$ cat src/rtl/pwm_timer_core.sv
// PWM / timer core: control, divisor, period and duty registers with prescaler, counter and IRQ.
// Optional external count source enabled by defining PWM_TIMER_EXT_CLK_EN.
module pwm_timer_core #(
    parameter logic [15:0] base_adr        = 16'h0000,
    parameter logic [15:0] ctrl_spacing    = 16'd0,
    parameter logic [15:0] divisor_spacing = 16'd2,
    parameter logic [15:0] period_spacing  = 16'd4,
    parameter logic [15:0] DC_spacing      = 16'd6
) (
    input  logic        i_wb_clk,
    input  logic        i_wb_rst,
`ifdef PWM_TIMER_EXT_CLK_EN
    input  logic        i_ext_clk,
`endif
    input  logic [15:0] i_reg_adr,
    input  logic [15:0] i_reg_data,
    input  logic        i_reg_we,
    output logic [15:0] o_reg_rdata,
    output logic        o_pwm,
    output logic        o_irq
);

    localparam logic [15:0] CtrlAdr    = base_adr + ctrl_spacing;
    localparam logic [15:0] DivisorAdr = base_adr + divisor_spacing;
    localparam logic [15:0] PeriodAdr  = base_adr + period_spacing;
    localparam logic [15:0] DcAdr      = base_adr + DC_spacing;

    logic        en_q, en_d;
    logic        mode_q, oe_q, ie_q, cont_q;
    logic        if_q, if_d;
    logic        extsel_q;
    logic [15:0] divisor_q;
    logic [15:0] period_sh_q, dc_sh_q;
    logic [15:0] period_act_q, dc_act_q;
    logic [15:0] presc_q, presc_d;
    logic [15:0] cnt_q, cnt_d;
    logic        pwm_q, pwm_d;
    logic        irq_q, irq_d;

    logic        wr_ctrl, wr_divisor, wr_period, wr_dc;
    logic        crst, inc, presc_wrap, cnt_wrap, period_live, tick, boundary, load_act;
    logic [15:0] div_eff;

    assign wr_ctrl    = i_reg_we && (i_reg_adr == CtrlAdr);
    assign wr_divisor = i_reg_we && (i_reg_adr == DivisorAdr);
    assign wr_period  = i_reg_we && (i_reg_adr == PeriodAdr);
    assign wr_dc      = i_reg_we && (i_reg_adr == DcAdr);
    assign crst       = wr_ctrl && i_reg_data[6];

`ifdef PWM_TIMER_EXT_CLK_EN
    logic [2:0] ext_sync_q;
    logic       ext_edge;
    logic       unused_data;

    // Two synchronizer flops plus one history flop for rising-edge detection.
    always_ff @(posedge i_wb_clk) begin
        if (i_wb_rst) begin
            ext_sync_q <= 3'b000;
            extsel_q   <= 1'b0;
        end else begin
            ext_sync_q <= {ext_sync_q[1:0], i_ext_clk};
            if (wr_ctrl) begin
                extsel_q <= i_reg_data[7];
            end
        end
    end

    assign ext_edge    = ext_sync_q[1] && !ext_sync_q[2];
    assign inc         = extsel_q ? ext_edge : 1'b1;
    assign unused_data = ^i_reg_data[15:8];
`else
    logic unused_data;

    assign extsel_q    = 1'b0;
    assign inc         = 1'b1;
    assign unused_data = ^i_reg_data[15:7];
`endif

    assign div_eff     = (divisor_q == 16'd0) ? 16'd1 : divisor_q;
    assign presc_wrap  = presc_q >= (div_eff - 16'd1);
    assign tick        = en_q && inc && presc_wrap;
    assign period_live = period_act_q != 16'd0;
    assign cnt_wrap    = cnt_q == (period_act_q - 16'd1);
    assign boundary    = tick && period_live && cnt_wrap && !crst;
    assign load_act    = boundary || !en_q || crst;

    always_comb begin
        presc_d = presc_q;
        cnt_d   = cnt_q;
        if (!en_q || crst) begin
            presc_d = 16'd0;
            cnt_d   = 16'd0;
        end else if (inc) begin
            presc_d = presc_wrap ? 16'd0 : presc_q + 16'd1;
            if (presc_wrap && period_live) begin
                cnt_d = cnt_wrap ? 16'd0 : cnt_q + 16'd1;
            end
        end
    end

    always_comb begin
        en_d = en_q;
        if (boundary && !mode_q && !cont_q) begin
            en_d = 1'b0;
        end
        // A bus write to EN overrides the one-shot auto-clear.
        if (wr_ctrl) begin
            en_d = i_reg_data[0];
        end
        if_d = if_q;
        if (wr_ctrl && i_reg_data[5]) begin
            if_d = 1'b0;
        end
        if (boundary) begin
            if_d = 1'b1;
        end
        pwm_d = mode_q && en_q && oe_q && period_live && (cnt_q < dc_act_q);
        irq_d = if_q && ie_q;
    end

    always_ff @(posedge i_wb_clk) begin
        if (i_wb_rst) begin
            en_q         <= 1'b0;
            mode_q       <= 1'b0;
            oe_q         <= 1'b0;
            ie_q         <= 1'b0;
            cont_q       <= 1'b0;
            if_q         <= 1'b0;
            divisor_q    <= 16'd0;
            period_sh_q  <= 16'd0;
            dc_sh_q      <= 16'd0;
            period_act_q <= 16'd0;
            dc_act_q     <= 16'd0;
            presc_q      <= 16'd0;
            cnt_q        <= 16'd0;
            pwm_q        <= 1'b0;
            irq_q        <= 1'b0;
        end else begin
            en_q    <= en_d;
            if_q    <= if_d;
            presc_q <= presc_d;
            cnt_q   <= cnt_d;
            pwm_q   <= pwm_d;
            irq_q   <= irq_d;
            if (wr_ctrl) begin
                mode_q <= i_reg_data[1];
                oe_q   <= i_reg_data[2];
                ie_q   <= i_reg_data[3];
                cont_q <= i_reg_data[4];
            end
            if (wr_divisor) begin
                divisor_q <= i_reg_data;
            end
            if (wr_period) begin
                period_sh_q <= i_reg_data;
            end
            if (wr_dc) begin
                dc_sh_q <= i_reg_data;
            end
            if (load_act) begin
                period_act_q <= period_sh_q;
                dc_act_q     <= dc_sh_q;
            end
        end
    end

    always_comb begin
        o_reg_rdata = 16'd0;
        if (i_reg_adr == CtrlAdr) begin
            o_reg_rdata = {8'd0, extsel_q, 1'b0, if_q, cont_q, ie_q, oe_q, mode_q, en_q};
        end else if (i_reg_adr == DivisorAdr) begin
            o_reg_rdata = divisor_q;
        end else if (i_reg_adr == PeriodAdr) begin
            o_reg_rdata = period_sh_q;
        end else if (i_reg_adr == DcAdr) begin
            o_reg_rdata = dc_sh_q;
        end
    end

    assign o_pwm = pwm_q;
    assign o_irq = irq_q;

endmodule

$ cat config.mk
export PLATFORM = asap7
export DESIGN_NAME = pwm_timer_core
export DESIGN_NICKNAME = d
export VERILOG_FILES = /design/src/rtl/pwm_timer_core.sv
export SDC_FILE = /design/constraint.sdc
export NUM_CORES = 1
export LEC_CHECK = 0
export BUFFER_PORTS_ARGS = -buffer_cell BUFx2_ASAP7_75t_R
export CORE_MARGIN = 3
export CORE_UTILIZATION = 40
export CORNER = WC
export DETAILED_ROUTE_END_ITERATION = 16
export GPL_TIMING_DRIVEN = 0
export SLEW_MARGIN = 5
export SYNTH_ARGS = -nofsm -noshare
export SYNTH_HDL_FRONTEND = slang
export SYNTH_SLANG_ARGS = --single-unit
$ cat constraint.sdc
# times in ps, capacitances in fF
create_clock -name i_wb_clk -period 670 [get_ports i_wb_clk]
set_input_delay 0 -clock i_wb_clk [delete_from_list [all_inputs] [get_ports i_wb_clk]]
set_output_delay 0 -clock i_wb_clk [all_outputs]
set_load 5 [all_outputs]
==> flow_summary_export.csv, run 1 <==
group,metric,value,unit
outcome,status,"finished, violations left",
outcome,violations,"setup timing",
power_and_ir_drop,pwr-share-comb,3.9,%
sta,setup-tns-final,-3561,ps
worst_setup_path,cp.arrival,855,ps
floorplanning,io_pins,53,
place,gp_congestion,0.5617,
worst_setup_path,worstPathMaxFanout,10,
sta,maxSlewHeadroom,46.70,%
power_and_ir_drop,p_sw,94.58,uW
drt,routed.top_layer,"M5",
worst_hold_path,min_to,"period_sh_q[13]$_SDFFE_PP0P_",
floorplanning,rows,61,
sta,rsz0062_at_grt,"yes",
power_and_ir_drop,p_leak,2219,nW
sta,final.period_utilization,110.2,%
floorplanning,initial_core_util,40.65,%
place,dp_hpwl,2069,um
drt,ant_nets,0,
drt,drt_wl_total,2835,um
cts,cts_buffers,17,
cts,clk_pin_slew_worst_paths,28,ps
layout,area_growth_syn_to_layout,19.70,%
drt,num_vias,8597,
floorplanning,core_area,274.8,sq um
layout,antenna_cells,0,
worst_hold_path,hp-class,"in2reg",
global_routing,grt_pass1_wl,4261,um
cts,cts_sinks,120,
worst_setup_path,critPathTopFamily,"simple AND/OR/NAND/NOR gates",
sta,max_freq,1.354,GHz
floorplanning,die_h,22.71,um
drt,dr_wl_m4,288,um
drt,wl_m2,1144,um
sta,fin_skew,13.42,ps
power_and_ir_drop,power_density,2861,nW/um^2
logic_synthesis,synth_top_flop_cell,"DFFHQNx1",
sta,hold_viol,0,
worst_setup_path,startpoint_type,"flop",
worst_setup_path,reg2reg_from,"divisor_q[0]$_SDFFE_PP0P_",
cts,insertion_delay,130,ps
logic_synthesis,syn_area,111.7,sq um
logic_synthesis,async_flop_share,0,%
worst_setup_path,slowest_stage,"DFFHQNx1",
sta,finalSetupViolCount,66,
logic_synthesis,syn_nets,945,
worst_setup_path,cpPeakStageDelay,81,ps
drt,m3WireLength,1291,um
worst_setup_path,path_class,"reg2reg",
layout,stdcell_count,1186,
worst_setup_path,required,786,ps
logic_synthesis,ys_seq_area_share,31.32,%
worst_setup_path,path_cells,"BUFx6f -> AND4x2 -> BUFx6f -> NAND3x2 -> OR3x2 -> XNOR2x1 -> AO32x1 -> OR4x1 -> NOR3x2 -> OA21x2 -> BUFx6f -> NOR2x2 -> BUFx6f -> OA211x2 -> BUFx3",
drt,drt_iter0_markers,171,
logic_synthesis,ys_ff_latch,120,
global_routing,grt_start_max_net_pins,17,
power_and_ir_drop,ir_drop,1715,uV
power_and_ir_drop,clock_power_share,52.4,%
cts,htree_num_levels,4,
power_and_ir_drop,netSwitchingFraction,24.72,%
sta,fin_crit,738.4,ps
layout,final_nets,1086,
power_and_ir_drop,pwr-share-seq,43.7,%
cts,cts_root_buffer,"BUFx4",
layout,layout_common_cells,"196 x BUFx2, 118 x DFFHQNx1, 94 x OA211x2",
worst_setup_path,reg2reg_slack,-68,ps
logic_synthesis,avgSynthCellArea,0.1228,sq um
floorplanning,die_w,22.71,um
floorplanning,dieArea,515.8,sq um
global_routing,grt_pass1_vias,7735,
cts,tritoncts,"done",
power_and_ir_drop,cell_internal_pwr,285.9,uW
sta,finalWorstSetupSlack,-68.41,ps
logic_synthesis,ys_warn_count,1,
layout,utilization,48.67,%
layout,drive_gt1_share,49.06,%
worst_setup_path,cp-end-kind,"flop",
worst_hold_path,hold_depth,5,
layout,final_common_cell,"BUFx2",
drt,wl_per_cell,2.390,um
layout,nFillCells,1414,
drt,drc,0,
worst_setup_path,crit_path_frequent_cell,"BUFx6f",
sta,final_max_slew_viol_count,0,
run,drv_cap,0,
worst_hold_path,hold_path.startpoint,"i_reg_data[13]",
cts,cts.path.max_buffers,2,
logic_synthesis,ys_types,42,
sta,tightest_slew,170.6,ps
drt,viasPerCell,7.249,
drt,drtPass1Iterations,4,
worst_setup_path,regToRegEndpoint,"dc_act_q[6]$_SDFFE_PP0P_",
logic_synthesis,syn_inst,910,
worst_setup_path,cp_num_buf_inv,5,
place,post-place-cells,1082,
global_routing,track_usage,6.563,%
worst_setup_path,worst-r2r-cell-count,15,
place,port_buffers,50,
global_routing,overflow,0,
timing repair:
action	in CTS	in global routing
pin swaps	25	6
gates cloned	2	1
setup buffers	37	5
hold endpoints to repair	79	5
hold buffers	37	3
setup endpoints to repair	66	66
gates resized for setup	44	15
synthesized netlist by cell type, types with 7 or more instances:
cell,number,area share [%]
OR2x2,16,1.3
XNOR2x2,29,4.2
AOI21x1,7,0.73
OAI21x1,12,1.3
MAJx2,8,0.94
OR3x1,38,3.0
BUFx2,99,6.5
AND2x2,17,1.3
INVx1,85,3.3
AND3x1,45,3.5
OR4x1,17,1.6
BUFx6f,8,1.0
NAND2x1,87,6.8
AO21x1,35,2.7
AOI211x1,19,3.0
OA211x2,94,9.8
AND4x1,15,1.4
AO221x1,9,1.2
NOR2x1,30,2.3
DFFHQNx1,120,31
BUFx3,24,1.9
OA21x2,41,3.7
stage by stage:
stage | hold WS, ps | area, sq um | total power, mW | worst slack, ps
2_1_floorplan | 23.49 | 112.0 | 0.1798 | -36.33
3_5_place_dp | 57.19 | 119.2 | 0.1847 | -143.7
5_1_grt | 0.3220 | 133.7 | 0.3914 | -88.98
4_1_cts | 2.221 | 132.7 | 0.3843 | -63.17
3_3_place_gp | 55.52 | 119.2 | 0.1847 | -145.7
6_report | 5.650 | 133.7 | 0.3827 | -68.41
cell type report:
class	count	area (sq um)	area share [%]
multi-input combinational	571	63.13	47.20
inverter	85	3.718	2.780
buffer	123	10.66	7.969
timing repair buffer	133	10.86	8.122
sequential	120	35.02	26.19
clock inverter	12	2.668	1.995
clock buffer	20	4.126	3.085
tap	122	3.558	2.660
routing by layer:
layer	GRT usage [%]	vias to the layer above
M7	0	-
M3	12.25	418
M6	0	0
M4	2.759	54
M2	14.84	4730
M5	2.220	0
M1	-	3395
cells by family after synthesis:
group	after synthesis	share of synthesized area [%]
AOI/OAI and AO/OA	236	24.89
xor gates and xnor gates	35	5.037
adders and majority gates	8	0.9396
buffers and inverters	219	13.02
DFF	120	31.32
and+or+nand+nor	292	24.79
tightest hold or removal path, cell delays in order:
cell     delay, ps
BUFx2           19
BUFx2           23
BUFx2           27
OA211x2         37
BUFx2           24
flip-flops by register name (all words and copies together) (netlist names):
| signal | flops |
|---|---|
| oe_q | 1 |
| if_q | 1 |
| dc_sh_q | 16 |
| ie_q | 1 |
| o_pwm | 1 |
| mode_q | 1 |
| o_irq | 1 |
| divisor_q | 16 |
| cont_q | 1 |
| en_q | 1 |
| presc_q | 16 |
| dc_act_q | 16 |
| period_act_q | 16 |
| cnt_q | 16 |
| period_sh_q | 16 |
worst max path at each step:
stage                              start                  endpoint  slack [ps]  cells after the start
2_1_floorplan  divisor_q[2]$_SDFFE_PP0P_    cnt_q[13]$_SDFFE_PP0P_         -36                     14
3_3_place_gp   divisor_q[2]$_SDFFE_PP0P_         if_q$_SDFFE_PP0P_        -146                     11
3_5_place_dp   divisor_q[2]$_SDFFE_PP0P_         if_q$_SDFFE_PP0P_        -144                     11
4_1_cts        divisor_q[0]$_SDFFE_PP0P_  dc_act_q[7]$_SDFFE_PP0P_         -63                     15
5_1_grt        divisor_q[0]$_SDFFE_PP0P_  dc_act_q[6]$_SDFFE_PP0P_         -89                     16
6_report       divisor_q[0]$_SDFFE_PP0P_  dc_act_q[6]$_SDFFE_PP0P_         -68                     15
power by group through the flow:
stage,clock (mW),combinational (mW),sequential [mW]
after floorplan,0,0.00661,0.173
after global placement,0,0.0115,0.173
after detailed placement,0,0.0115,0.173
after CTS,0.202,0.0146,0.167
after global routing,0.209,0.0155,0.167
final,0.200,0.0149,0.167
Note: power is estimated with default switching activity, not from simulation.
==> run 2: changes to the inputs <==
Settings changed: CORE_MARGIN 3 to 2, CTS_BUF_LIST set to BUFx2_ASAP7_75t_R.
==> run 2 against run 1 <==
Compared with the run above:
- the run still ends with setup timing unresolved
- die area decreased by 17%
- count of clock-buffer cells in the layout decreased by 3
- combinational power increased by 7%
- cell count increased by 1.4%
- critical path type unchanged
- via count increased by 1.0%
- largest cell class unchanged
- clock skew decreased by 0.90 ps
- power decreased by 28%
- sequential share of layout area increased by 0.69 points
- routed wire length decreased by 2.2%
==> flow_summary_export.csv, run 2 (synthesis gave the netlist of run 1 again) <==
group,metric,value,unit
global_routing,grt_pass1_wl,4195,um
drt,wl_m2,1141,um
power_and_ir_drop,power,275.8,uW
outcome,status,"finished, violations left",
floorplanning,initial_core_util,40.79,%
sta,maxSlewHeadroom,49.85,%
drt,drc,0,
place,placed_cell_area,119.2,sq um
worst_setup_path,path_class,"reg2reg",
place,dp_hpwl,2020,um
drt,drt_iter0_markers,211,
sta,finalWorstSetupSlack,-73.58,ps
cts,cts_sinks,120,
drt,ant_nets,0,
layout,nFillCells,1459,
outcome,violations,"setup timing",
drt,m3WireLength,1337,um
floorplanning,die_w,20.71,um
sta,tightest_slew,160.5,ps
drt,wl_per_cell,2.304,um
worst_setup_path,required,795,ps
floorplanning,io_pins,53,
sta,final.period_utilization,111.0,%
cts,clk_pin_slew_worst_paths,58,ps
layout,antenna_cells,0,
drt,drtPass1Iterations,4,
global_routing,track_usage,7.696,%
sta,final_max_slew_viol_count,0,
worst_setup_path,startpoint_type,"flop",
worst_setup_path,worstPathMaxFanout,10,
power_and_ir_drop,clock_power_share,34.1,%
power_and_ir_drop,pwr-share-seq,60.1,%
global_routing,grt_pass1_vias,7805,
drt,viasPerCell,7.220,
cts,cts.path.max_buffers,2,
run,drv_cap,0,
sta,max_freq,1.345,GHz
sta,fin_skew,12.52,ps
layout,regArea,35.02,sq um
power_and_ir_drop,p_leak,2150,nW
floorplanning,rows,61,
cts,cts_root_buffer,"BUFx2",
power_and_ir_drop,power_density,2117,nW/um^2
layout,drive_gt1_share,49.86,%
cts,insertion_delay,130,ps
global_routing,grt_start_max_net_pins,17,
place,gp_congestion,0.5813,
floorplanning,dieArea,429.0,sq um
power_and_ir_drop,p_sw,74.23,uW
layout,area_growth_syn_to_layout,16.61,%
place,port_buffers,50,
power_and_ir_drop,pwr-share-comb,5.8,%
layout,layout_common_cells,"240 x BUFx2, 118 x DFFHQNx1, 94 x OA211x2",
drt,drt_wl_total,2772,um
drt,dr_wl_m4,229,um
sta,hold_viol,0,
drt,num_vias,8686,
sta,fin_crit,743.6,ps
worst_setup_path,cp-end-kind,"flop",
worst_hold_path,hp-class,"in2reg",
sta,finalSetupViolCount,66,
global_routing,overflow,0,
floorplanning,die_h,20.71,um
layout,multi_input_area,63.13,sq um
layout,final_common_cell,"BUFx2",
power_and_ir_drop,ir_drop,994.8,uV
worst_setup_path,cp.arrival,869,ps
layout,utilization,47.56,%
cts,htree_num_levels,4,
power_and_ir_drop,netSwitchingFraction,26.92,%
sta,rsz0062_at_grt,"yes",
layout,fin_area,130.3,sq um
power_and_ir_drop,cell_internal_pwr,199.4,uW
cts,tritoncts,"done",
layout,final_nets,1104,
floorplanning,core_area,273.9,sq um
cts,cts_buffers,17,
sta,setup-tns-final,-3359,ps
[run 2: power by group through the flow]
| stage | clock network, mW | logic [mW] | registers, mW |
|---|---|---|---|
| after floorplan | 0 | 0.00661 | 0.173 |
| after global placement | 0 | 0.0116 | 0.173 |
| after detailed placement | 0 | 0.0116 | 0.173 |
| after CTS | 0.0954 | 0.0159 | 0.166 |
| after global routing | 0.102 | 0.0167 | 0.166 |
| final | 0.0940 | 0.0160 | 0.166 |
[run 2: timing repair]
action / 4_1_cts / 5_1_grt
setup endpoints to repair: 66 / 66
setup buffers: 28 / 6
hold buffers: 68 / 0
gates resized for setup: 39 / 10
pin swaps: 28 / 11
cloned: 0 / 3
hold endpoints to repair: 79 / 0
[run 2: metrics by stage]
stage | setup WS (ps) | hold slack [ps] | std cells
floorplan | -36.33 | 23.49 | 910
global placement | -141.8 | 58.97 | 1082
detailed placement | -141.6 | 59.23 | 1082
CTS | -75.05 | 8.794 | 1195
global route | -88.62 | 1.490 | 1203
finish | -73.58 | 12.24 | 1203
[run 2: area by class of cell]
type | count | share of cell area, %
plain buffers | 120 | 8.046
clock buffers | 17 | 0.9512
clock inverters | 14 | 0.8057
inverters | 85 | 2.854
multi-input cells | 571 | 48.46
flip-flops and latches | 120 | 26.88
well taps | 122 | 2.731
repair buffers | 154 | 9.277
[run 2: per-layer routing]
layer	global-route usage [%]	part of all wire, %	vias up
M1	-	-	3430
M2	18.00	41	4799
M3	15.40	48	408
M4	2.351	8.3	47
M5	1.685	2.2	2
M6	0	0.036	0
M7	0	0	-
[run 2: path summary, 6_finish.rpt]
check | from | end | slack, ps | cells past startpoint
worst max-delay path | divisor_q[1]$_SDFFE_PP0P_ | dc_act_q[6]$_SDFFE_PP0P_ | -74 | 15
worst min-delay path | i_reg_adr[2] | divisor_q[15]$_SDFFE_PP0P_ | 12 | 5
worst max register to register | divisor_q[1]$_SDFFE_PP0P_ | dc_act_q[6]$_SDFFE_PP0P_ | -74 | 15
worst min register to register | dc_act_q[12]$_SDFFE_PP0P_ | dc_act_q[12]$_SDFFE_PP0P_ | 94 | 1
[run 2: critical path: stages (launching register included)]
cell and delay, ps:
DFFHQNx1 91, BUFx6f 31, AND4x2 72, BUFx6f 42
OA211x2 41, AOI211x1 25, OR4x1 64, OR4x1 59
OA211x2 62, NOR3x2 27, OA21x2 43, BUFx6f 33
NOR2x2 25, BUFx6f 39, OA211x2 49, BUFx3 28
